--- config.mk ---
export PLATFORM = asap7
export DESIGN_NAME = pwm_servo_array
export DESIGN_NICKNAME = d
export VERILOG_FILES = /design/src/rtl/pwm_servo_array.sv
export SDC_FILE = /design/constraint.sdc
export NUM_CORES = 1
export LEC_CHECK = 0
export BUFFER_PORTS_ARGS = -buffer_cell BUFx4_ASAP7_75t_R
export CELL_PAD_IN_SITES_DETAIL_PLACEMENT = 1
export CELL_PAD_IN_SITES_GLOBAL_PLACEMENT = 1
export CORE_UTILIZATION = 47
export CORNER = WC
export CTS_CLUSTER_SIZE = 16
export DETAILED_ROUTE_END_ITERATION = 10
export PLACE_DENSITY = 0.84
export SYNTH_ARGS = -nofsm -noshare
export SYNTH_HDL_FRONTEND = slang
export SYNTH_SLANG_ARGS = --single-unit
--- constraint.sdc ---
# times in ps, capacitances in fF
create_clock -name clk -period 2200 [get_ports clk]
set_clock_uncertainty 20 [all_clocks]
set_input_delay 440 -clock clk [delete_from_list [all_inputs] [get_ports clk]]
set_output_delay 440 -clock clk [all_outputs]
set_load 10 [all_outputs]
--- src/rtl/pwm_servo_array.sv ---
// -----------------------------------------------------------------------------
// pwm_servo_array
//   Multi-channel hobby-servo PWM generator. All channels share one frame
//   counter. At every frame boundary each channel's current angle steps toward
//   its target. The pulse width for the coming frame is latched at the same
//   boundary, so a width or enable change never truncates a pulse.
//
//   Optional feature (compile-time macro):
//     PWM_SERVO_SLEW_EN  defined   : cur moves at most STEP codes per frame
//                        undefined : cur jumps to target at every boundary
//
// Ports
//   clk         in   system clock, rising edge
//   rst         in   asynchronous reset, active low
//   enable      in   [NUM_CH]          per-channel pulse enable, sampled at boundaries
//   angle_in    in   [NUM_CH*ANGLE_W]  packed targets, ch i at [i*ANGLE_W +: ANGLE_W]
//   load        in   one-cycle strobe that captures all targets (clamped to ANGLE_MAX)
//   pwm_out     out  [NUM_CH]          registered servo pulses
//   busy        out  high while any channel's current angle differs from its target
//   frame_tick  out  high on the last cycle of each frame
// -----------------------------------------------------------------------------
module pwm_servo_array #(
   parameter int NUM_CH    = 3,
   parameter int ANGLE_W   = 7,
   parameter int ANGLE_MAX = 127,
   parameter int CLK_HZ    = 50_000_000,
   parameter int PWM_HZ    = 50,
   parameter int MIN_US    = 1000,
   parameter int MAX_US    = 2000,
   parameter int STEP      = 4
) (
   input  logic                      clk,
   input  logic                      rst,
   input  logic [NUM_CH-1:0]         enable,
   input  logic [NUM_CH*ANGLE_W-1:0] angle_in,
   input  logic                      load,
   output logic [NUM_CH-1:0]         pwm_out,
   output logic                      busy,
   output logic                      frame_tick
);

   localparam int PERIOD  = CLK_HZ / PWM_HZ;
   localparam int MIN_CYC = CLK_HZ / 1_000_000 * MIN_US;
   localparam int MAX_CYC = CLK_HZ / 1_000_000 * MAX_US;
   localparam int CNT_W   = $clog2(PERIOD);

`ifdef PWM_SERVO_SLEW_EN
   localparam bit SLEW_ON = 1'b1;
`else
   localparam bit SLEW_ON = 1'b0;
`endif
   // Without slew limiting, a limit larger than any possible angle difference
   // makes every boundary land exactly on the target.
   localparam int LIMIT = SLEW_ON ? STEP : (1 << ANGLE_W);

   localparam logic [ANGLE_W-1:0] AMAX = ANGLE_W'(ANGLE_MAX);
   localparam logic [ANGLE_W-1:0] HALF = ANGLE_W'(ANGLE_MAX / 2);

   typedef enum logic {HOLD = 1'b0, SLEW = 1'b1} ch_state_e;

   logic [CNT_W-1:0]   cnt_q, cnt_d;
   logic [ANGLE_W-1:0] cur_q [NUM_CH];
   logic [ANGLE_W-1:0] cur_d [NUM_CH];
   logic [ANGLE_W-1:0] tgt_q [NUM_CH];
   logic [ANGLE_W-1:0] tgt_d [NUM_CH];
   logic [CNT_W-1:0]   w_q   [NUM_CH];
   logic [CNT_W-1:0]   w_d   [NUM_CH];
   ch_state_e          state_q [NUM_CH];
   ch_state_e          state_d [NUM_CH];
   logic [NUM_CH-1:0]  pwm_q, pwm_d;
   logic               boundary;

   // Pulse width in clock cycles for a given angle code.
   function automatic logic [CNT_W-1:0] width_of(input logic [ANGLE_W-1:0] a);
      logic [31:0] span;
      span = 32'(a) * 32'(MAX_CYC - MIN_CYC) / 32'(ANGLE_MAX);
      return CNT_W'(32'(MIN_CYC) + span);
   endfunction

   // One slew step of at most LIMIT codes from cur toward tgt.
   function automatic logic [ANGLE_W-1:0] step_toward(input logic [ANGLE_W-1:0] cur,
                                                      input logic [ANGLE_W-1:0] tgt);
      int c;
      int t;
      c = int'(cur);
      t = int'(tgt);
      if (t - c > LIMIT)      return ANGLE_W'(c + LIMIT);
      else if (c - t > LIMIT) return ANGLE_W'(c - LIMIT);
      else                    return tgt;
   endfunction

   assign boundary   = (cnt_q == CNT_W'(PERIOD - 1));
   assign frame_tick = boundary;
   assign cnt_d      = boundary ? '0 : cnt_q + 1'b1;
   assign pwm_out    = pwm_q;

   always_comb begin
      // NOTE: every variable gets a default before any branch so no latch is inferred.
      for (int i = 0; i < NUM_CH; i++) begin
         tgt_d[i]   = tgt_q[i];
         cur_d[i]   = cur_q[i];
         w_d[i]     = w_q[i];
         state_d[i] = state_q[i];

         if (load) begin
            tgt_d[i] = (angle_in[i*ANGLE_W +: ANGLE_W] > AMAX) ? AMAX
                                                               : angle_in[i*ANGLE_W +: ANGLE_W];
         end

         // The boundary works from tgt_q, so a load landing on the same edge
         // only takes effect at the following boundary.
         if (boundary) begin
            if (state_q[i] == SLEW) cur_d[i] = step_toward(cur_q[i], tgt_q[i]);
            w_d[i] = enable[i] ? width_of(cur_d[i]) : '0;
         end

         case (state_q[i])
            HOLD:    if (tgt_d[i] != cur_d[i]) state_d[i] = SLEW;
            SLEW:    if (tgt_d[i] == cur_d[i]) state_d[i] = HOLD;
            default: state_d[i] = HOLD;
         endcase

         // Computed from next-cycle values so the registered pulse lines up
         // exactly with cnt in [0, W-1].
         pwm_d[i] = (cnt_d < w_d[i]);
      end
   end

   always_comb begin
      busy = 1'b0;
      for (int i = 0; i < NUM_CH; i++) busy = busy | (cur_q[i] != tgt_q[i]);
   end

   // NOTE: sequential state uses non-blocking assignments only; the small
   // per-channel register arrays are reset like any other flop.
   always_ff @(posedge clk or negedge rst) begin
      if (!rst) begin
         cnt_q <= '0;
         pwm_q <= '0;
         for (int i = 0; i < NUM_CH; i++) begin
            cur_q[i]   <= HALF;
            tgt_q[i]   <= HALF;
            w_q[i]     <= '0;
            state_q[i] <= HOLD;
         end
      end else begin
         cnt_q <= cnt_d;
         pwm_q <= pwm_d;
         for (int i = 0; i < NUM_CH; i++) begin
            cur_q[i]   <= cur_d[i];
            tgt_q[i]   <= tgt_d[i];
            w_q[i]     <= w_d[i];
            state_q[i] <= state_d[i];
         end
      end
   end

endmodule

; After elaboration in Yosys (flattened, before gate mapping)
; Cells that the tools add are included.
[totals]
in_bits = 27
ff_bits = 128
out_inout_bits = 5
elab_cells = 94
[op_classes]
add_sub_neg = 16
n_eq_ne = 10
bitwise_logic = 5
n_mux = 34
mul = 3
n_div = 3
n_lt_le_gt_ge = 9
[ops]
columns = operator, n
row1 = two-way mux 20 bit, 7
row2 = two-way mux 7 bit, 18
row3 = divider 23 x 7 -> 32 bit (second input constant), 3
row4 = adder 16 x 20 -> 20 bit (first input constant), 3
row5 = < comparator 20 bit, 3
row6 = multiplier 7 x 12 -> 19 bit (second input constant), 3
row7 = greater-than comparator 8 x 9 -> 1 bit (second input constant), 6
row8 = subtractor 7 x 7 -> 8 bit, 6
row9 = != test 7 bit, 6
row10 = adder 7 x 1 -> 7 bit (second input constant), 3
row11 = == test 7 bit, 3
row12 = subtractor 7 x 1 -> 7 bit (second input constant), 3
row13 = adder 20 x 1 -> 20 bit (second input constant), 1
row14 = == test 20 bit (second input constant), 1
row15 = two-way mux 1 bit, 6
row16 = one-hot mux 1 bit (2 select lines), 3
row17 = NOT 1 bit, 3
row18 = bitwise OR 1 bit, 2

; Longest topological paths before layout
; Gate-level depths: netlist of the first run.
[depth]
word_depth = 12
depth_mapped = 48
depth_no_buf = 41

; Least setup slack after synthesis of the first run
; Ideal clock, no wire load.
[synth_timing]
path_type = register -> register
start = register state_q[1] (netlist bit)
end = register pwm_q[1], in the netlist pwm_out[1]
synth_period_minus_slack_ps = 2246.0
setup_ps = 15.7
arrival_time_ps = 2210.3
setup_slack_ps = -46.0
required_time_ps = 2164.3
stages_incl_launch_ff = 46
n_path_buf = 8
cell_sequence = DFFASRHQNx1 INVx1 BUFx3 AO21x1 INVx1 BUFx2 NAND2x1 AND2x2 FAx1 FAx1 INVx1 XNOR2x2 AO21x1 NAND3x1 AO221x1 AOI21x1 OR3x1 AO32x1 [... 10 more ...] BUFx6f AO21x2 OA211x2 AOI211x1 XNOR2x2 BUFx6f AO21x2 AO21x1 XOR2x2 OR5x1 BUFx6f AO32x1 BUFx3 XNOR2x2 AO21x1 OR4x1 NOR3x1 AOI221x1
[synth_rtl]
columns = item, line_no
row1 = start: declaration, 68  ; ch_state_e state_q [NUM_CH];
row2 = start signal: indexed assignment, 153  ; state_q[i] <= state_d[i];
row3 = end signal: assignment, 148  ; pwm_q <= pwm_d;
row4 = end: declaration, 70  ; logic [NUM_CH-1:0] pwm_q, pwm_d;

; Worst setup path after layout of the first run
[layout_timing]
start = register state_q[0] (netlist bit)
end = register pwm_q[2], in the netlist pwm_out[2]
[layout_between]
elab_chain_len = 8
[layout_rtl]
columns = item, line_no
row1 = two-way mux 7 bit, 113  ; if (state_q[i] == SLEW) cur_d[i] = step_toward(cur_q[i], tgt_q[i]);
row2 = two-way mux 7 bit, 112  ; if (boundary) begin
row3 = multiplier 7 x 12 -> 19 bit, 76  ; span = 32'(a) * 32'(MAX_CYC - MIN_CYC) / 32'(ANGLE_MAX);
row4 = divider 23 x 7 -> 32 bit, 76
row5 = adder 16 x 20 -> 20 bit, 77  ; return CNT_W'(32'(MIN_CYC) + span);
row6 = two-way mux 20 bit, 114  ; w_d[i] = enable[i] ? width_of(cur_d[i]) : '0;
row7 = two-way mux 20 bit, 112
row8 = < comparator 20 bit, 125  ; pwm_d[i] = (cnt_d < w_d[i]);
row9 = named net pwm_d[2], 70
; The timed path passes the listed nets, and every way through them passes these cells. The select of a mux whose other input is x is not followed.

==> results of run 1 <==
[area by class of cell]
| class | count | area, um2 |
|---|---|---|
| Clock buffer | 23 | 6.080 |
| Clock inverter | 8 | 0.6707 |
| Fill cell | 4504 | 326.4 |
| Inverter | 168 | 7.640 |
| Multi-Input combinational cell | 2081 | 244.6 |
| Sequential cell | 128 | 48.52 |
| Tap cell | 238 | 6.940 |
| Tie cell | 128 | 5.599 |
| Timing Repair Buffer | 174 | 14.24 |
[final timing paths]
path                       depth (start not counted)                    to  slack (ps)                  from
max reg2reg                                       38  pwm_out[2]$_DFF_PN0_          42  state_q[0]$_DFF_PN0_
min                                                1      w_q[3]$_DFF_PN0_          61      w_q[3]$_DFF_PN0_
max                                               38  pwm_out[2]$_DFF_PN0_          42  state_q[0]$_DFF_PN0_
min reg2reg                                        1      w_q[3]$_DFF_PN0_          61      w_q[3]$_DFF_PN0_
min in group asynchronous                          1     w_q[21]$_DFF_PN0_         325                   rst
max in group asynchronous                          2   cur_q[17]$_DFF_PN1_        1535                   rst
[layer usage]
| layer | GRT usage | wire, um | part of all wire | up-vias |
|---|---|---|---|---|
| M1 | - | - | - | 9431 |
| M2 | 0.2783 | 2850 | 0.36 | 14600 |
| M3 | 0.2634 | 4234 | 0.54 | 1401 |
| M4 | 0.01489 | 685 | 0.087 | 86 |
| M5 | 0.01369 | 86 | 0.011 | 0 |
| M6 | 0 | 0 | 0 | 0 |
| M7 | 0 | 0 | 0 | - |
[through the flow]
| step | cell area, um2 | setup slack, ps |
|---|---|---|
| after floorplan | 319.0 | -0.3271 |
| after global placement | 320.8 | -37.12 |
| after detailed placement | 320.8 | -87.90 |
| after CTS | 329.1 | -12.67 |
| after global routing | 334.3 | -14.68 |
| final | 334.3 | 41.66 |
[synthesized netlist by cell type, types with 81 or more instances]
cell type / number / area share
AND3x1: 133 / 0.037
NAND2x1: 162 / 0.045
AO21x1: 201 / 0.056
AND2x2: 157 / 0.044
XOR2x2: 81 / 0.041
BUFx2: 142 / 0.033
XNOR2x2: 212 / 0.11
NOR2x1: 85 / 0.024
INVx1: 159 / 0.022
OR3x1: 134 / 0.037
DFFASRHQNx1: 128 / 0.15
OA21x2: 121 / 0.039
[cells by family (layout without fill, tap and decap cells)]
| logic type | Yosys count | count (layout) | share of synthesized area |
|---|---|---|---|
| buffers and inverters | 340 | 373 | 0.06687 |
| adders and majority gates | 51 | 51 | 0.02673 |
| DFF | 128 | 128 | 0.1550 |
| AOI/OAI and AO/OA | 782 | 783 | 0.3101 |
| xor gates and xnor gates | 298 | 299 | 0.1529 |
| other | 1 | 128 | 0.0001397 |
| and+or+nand+nor | 947 | 948 | 0.2884 |
[flip-flops by register name, indices dropped and copies added (netlist names)]
register,flops
cnt_q,20
cur_q,21
tgt_q,21
w_q,60
pwm_out,3
state_q,3
[what timing repair did]
action	CTS	global route
setup buffers	19	54
resized for setup	4	22
setup endpoints to repair	3	3
pin swaps	8	33
gates cloned	0	3
hold buffers	0	0
[layout by cell type (no fill, tap or decap), types with 43 or more instances in the layout]
cell,netlist,final
AND2x2,157,156
AND3x1,133,129
AND4x1,70,69
AO21x1,201,197
AO221x1,44,44
AOI21x1,60,60
BUFx2,142,130
DFFASRHQNx1,128,128
INVx1,159,154
NAND2x1,162,161
NOR2x1,85,85
OA211x2,79,79
OA21x2,121,121
OAI21x1,50,50
OR2x2,43,43
OR3x1,134,133
OR4x1,66,65
TIEHIx1,1,128
XNOR2x2,212,212
XOR2x2,81,81
[critical path, delay by kind of cell, from the launching register on]
family                   cells  cell delay [ps]
AO/OA/AOI/OAI               12              573
buffers and inverters        6              213
XOR/XNOR                     6              386
AND/OR/NAND/NOR             11              633
adder cells (fa/ha/maj)      3              220
flip-flops                   1               93
==> out/metrics.cfg, run 1 <==
[sta]
worst_pin_slew_ps = 291.6
period_share = 0.9811
fmax_mhz = 463.3
layout_min_cycle_time_ps = 2158
finalHoldViolCount = 0
setup_viol = 0
hold_ws_ps = 60.55
finalMaxSlewViolations = 0
slew_headroom = 0.08880
fin_tns_setup_ps = 0

[layout]
fin_cells = 2948
n_antenna_cell = 0
drive_gt1_frac = 0.3897
final_util = 0.5060
area_delta_synth_final_pct = 6.770
nets = 2748

[routing]
vias = 25520
drc_errors = 0
wirelength_um = 7856
viasPerCell = 8.657
wl_per_cell_um = 2.665
drt-pass1-iter-count = 4
drtAntennaViolNets = 0
dr.first_iter.drc_count = 768

[floorplan]
dieWidth_um = 27.81
die_h_um = 27.81
core_area_um2 = 660.7
initial_core_util = 0.4739
dieArea_um2 = 773.5
num_rows = 95
pin_count = 32

[synthesis]
ys_seq_elements = 128
synth_warnings = 1
synth_area_um2 = 313.1
async_flop_share = 1.000
synth_top_flop_cell = DFFASRHQNx1
synth-seq-area-share = 0.1550
avgSynthCellArea_um2 = 0.1229
synth_cell_types = 53
syn_inst = 2547

[clock_network]
cts_buffers = 17
cts_max_level = 4
cts-root-buf = BUFx8
cts_tree = done
clock-sinks = 128
clk_latency_ps = 118
clkTransAtPathRegs_ps = 18
cts_buffer_depth = 2

[run_status]
outcome = finished, final reports clean

[placement]
place_congestion = 0.6119
dp_hpwl_um = 6074
port_buffers = 31
placed_cells = 2841

[job]
maxCapViolCount = 0

[global_route]
grt-ovfl-total = 0
grt_pass1_vias = 23240
grt_pass1_wl_um = 12120
grt_max_degree = 78
track_usage = 0.1187

[critical_path]
crit_path_top_delay_cell = FAx1
crit_type = reg2reg
cp.required_ps = 2283
worstPathMaxFanout = 8
end_kind = flip-flop
cp-start-kind = flip-flop
cpMostUsedCell = XNOR2x2
slowest_delay_ps = 103
cp.arrival_ps = 2242

[worst_hold_path]
holdCritPathClass = reg2reg

Power of run 1 is not shown: default switching activity piles up to over one toggle a cycle in this logic, so the estimate is an artifact.
==> run 2, diff against run 1 <==
--- a/config.mk
+++ b/config.mk
@@ -12,7 +12,7 @@
 export CORNER = WC
 export CTS_CLUSTER_SIZE = 16
 export DETAILED_ROUTE_END_ITERATION = 10
-export PLACE_DENSITY = 0.84
+export PLACE_DENSITY_LB_ADDON = 0.1
 export SYNTH_ARGS = -nofsm -noshare
 export SYNTH_HDL_FRONTEND = slang
 export SYNTH_SLANG_ARGS = --single-unit
==> run 2 against run 1 <==
Effect of this change: non-clock buffer count is 15 higher; hold slack better by 1.3 ps; setup slack improved by 7.1 ps; sequential share of layout area decreased by 0.080 points; clock-buffer cell count shrank 5; critical path depth is 3 higher; maximum frequency is 0.33% higher; core utilization is 0.28 points higher; final cell count is 0.47% higher; routed wire length is 0.90% higher; register-to-register slack better by 7 ps; via count is 0.98% lower.
==> out/metrics.cfg, run 2 (synthesis gave the netlist of run 1 again) <==
[critical_path]
r2r_slack_ps = 49
worstReg2RegEnd = pwm_out[1]$_DFF_PN0_
slowest_delay_ps = 111
cp.arrival_ps = 2215
cpMostUsedCell = XNOR2x2
worstPathMaxFanout = 8
cp.required_ps = 2263
end_kind = flip-flop
crit_type = reg2reg
rr_startpoint = state_q[1]$_DFF_PN0_
crit_path_top_delay_cell = DFFASRHQNx1
cp-start-kind = flip-flop
rr_worst_depth = 41

[layout]
nets = 2761
n_antenna_cell = 0
largest_reg_flops = 60
final_common_cell = XNOR2x2
regArea_um2 = 48.52
fin_cells = 2962
area_delta_synth_final_pct = 7.362
fill_cells = 4599
largest-register = w_q
drive_gt1_frac = 0.3921
multiInputGateArea_um2 = 244.0
top_regs = w_q (60), cur_q (21), tgt_q (21)
final_cell_mix = XNOR2x2, AO21x1, NAND2x1

[floorplan]
core_area_um2 = 660.7
dieArea_um2 = 773.5
num_rows = 95
dieWidth_um = 27.81
pin_count = 32
die_h_um = 27.81
initial_core_util = 0.4739

[clock_network]
cts_max_level = 4
clk_latency_ps = 123
cts_buffer_depth = 2
cts-root-buf = BUFx8
clkTransAtPathRegs_ps = 20
clock-sinks = 128
cts_tree = done
cts_buffers = 17

[routing]
vias = 25270
drc_errors = 0
wl_per_cell_um = 2.676
wirelength_um = 7927
drt-pass1-iter-count = 4
viasPerCell = 8.532
dr.first_iter.drc_count = 696
drtAntennaViolNets = 0

[sta]
layout_min_cycle_time_ps = 2151
period_share = 0.9778
setup_ws_ps = 48.74
setup_viol = 0
slew_headroom = 0.2291
fmax_mhz = 464.8
worst_pin_slew_ps = 246.7
finalMaxSlewViolations = 0
finalHoldViolCount = 0

[job]
maxCapViolCount = 0

[placement]
placed_cells = 2855
dp_hpwl_um = 6167
port_buffers = 31
place_congestion = 0.5867
pre_cts_ws_ps = -84.04

[global_route]
grt_pass1_wl_um = 12260
grt_pass1_vias = 22930
grt-ovfl-total = 0
grt_max_degree = 57
track_usage = 0.1210

[worst_hold_path]
hold_end = w_q[22]$_DFF_PN0_
min-delay-start = w_q[22]$_DFF_PN0_
hold-path-cell-count = 1
holdCritPathClass = reg2reg

[run_status]
outcome = finished, final reports clean

run 2: changes by cell type in the layout (fill, tap and decap cells not counted), moves of 2 or more:
cell          previous run  this run
BUFx3                    8        17
CKINVDCx5p33             0         2
INVx2                    9        11
AO21x2                   6         4
INVx6                    0         3
BUFx6f                   6         9
AND3x1                 129       131
AND3x2                   5         3
BUFx2                  130       132
AO21x1                 197       199
INVx4                    5         2
CKINVDCx6p67             0         2
run 2: repair_timing:
item,CTS,global route
hold buffers,0,0
setup buffers,16,58
gates resized for setup,3,22
hold endpoints to repair,0,0
setup endpoints to repair,3,3
gates cloned,0,1
pin swaps,9,32
run 2: critical path: cells and delay by family, from the launching register on:
kind,cells,cell delay (ps)
compound gates,17,755
simple gates,11,613
xor+xnor,5,319
buf+inv,5,179
fa+ha+maj,3,112
flops,1,111
run 2: how the worst max path moves through the flow:
stage          slack [ps]  cells past startpoint                   end                 start
2_1_floorplan        -0.3                     45  pwm_out[1]$_DFF_PN0_  state_q[1]$_DFF_PN0_
3_3_place_gp          -48                     38  pwm_out[1]$_DFF_PN0_  state_q[1]$_DFF_PN0_
3_5_place_dp          -84                     38  pwm_out[1]$_DFF_PN0_  state_q[1]$_DFF_PN0_
4_1_cts               0.1                     38  pwm_out[2]$_DFF_PN0_  state_q[0]$_DFF_PN0_
5_1_grt                -6                     41  pwm_out[1]$_DFF_PN0_  state_q[1]$_DFF_PN0_
6_report               49                     41  pwm_out[1]$_DFF_PN0_  state_q[1]$_DFF_PN0_
run 2: stage by stage:
stage	util	area, um2	hold slack (ps)	setup TNS (ps)
5_1_grt	0.5088	336.2	66.94	-10.31
4_1_cts	0.5009	331.0	61.86	0
3_3_place_gp	0.4870	321.8	60.55	-68.23
3_5_place_dp	0.4870	321.8	61.99	-142.5
6_report	0.5088	336.2	61.88	0
2_1_floorplan	-	319.0	57.04	-0.3271
run 2: layout make-up:
cell class	count	share of cell area
Timing Repair Buffer	189	0.04641
Inverter	168	0.02273
Clock buffer	18	0.01631
Sequential cell	128	0.1443
Tie cell	128	0.01665
Clock inverter	14	0.006983
Multi-Input combinational cell	2079	0.7259
Tap cell	238	0.02064
run 2: metal layers:
layer	up-vias	wire (um)	global-route usage
M1	9451	-	-
M3	1146	4161	0.2620
M7	-	0	0
M2	14620	3169	0.2915
M6	0	0	0
M5	0	48	0.01098
M4	53	547	0.01840
Power of run 2 is left out for the same reason.
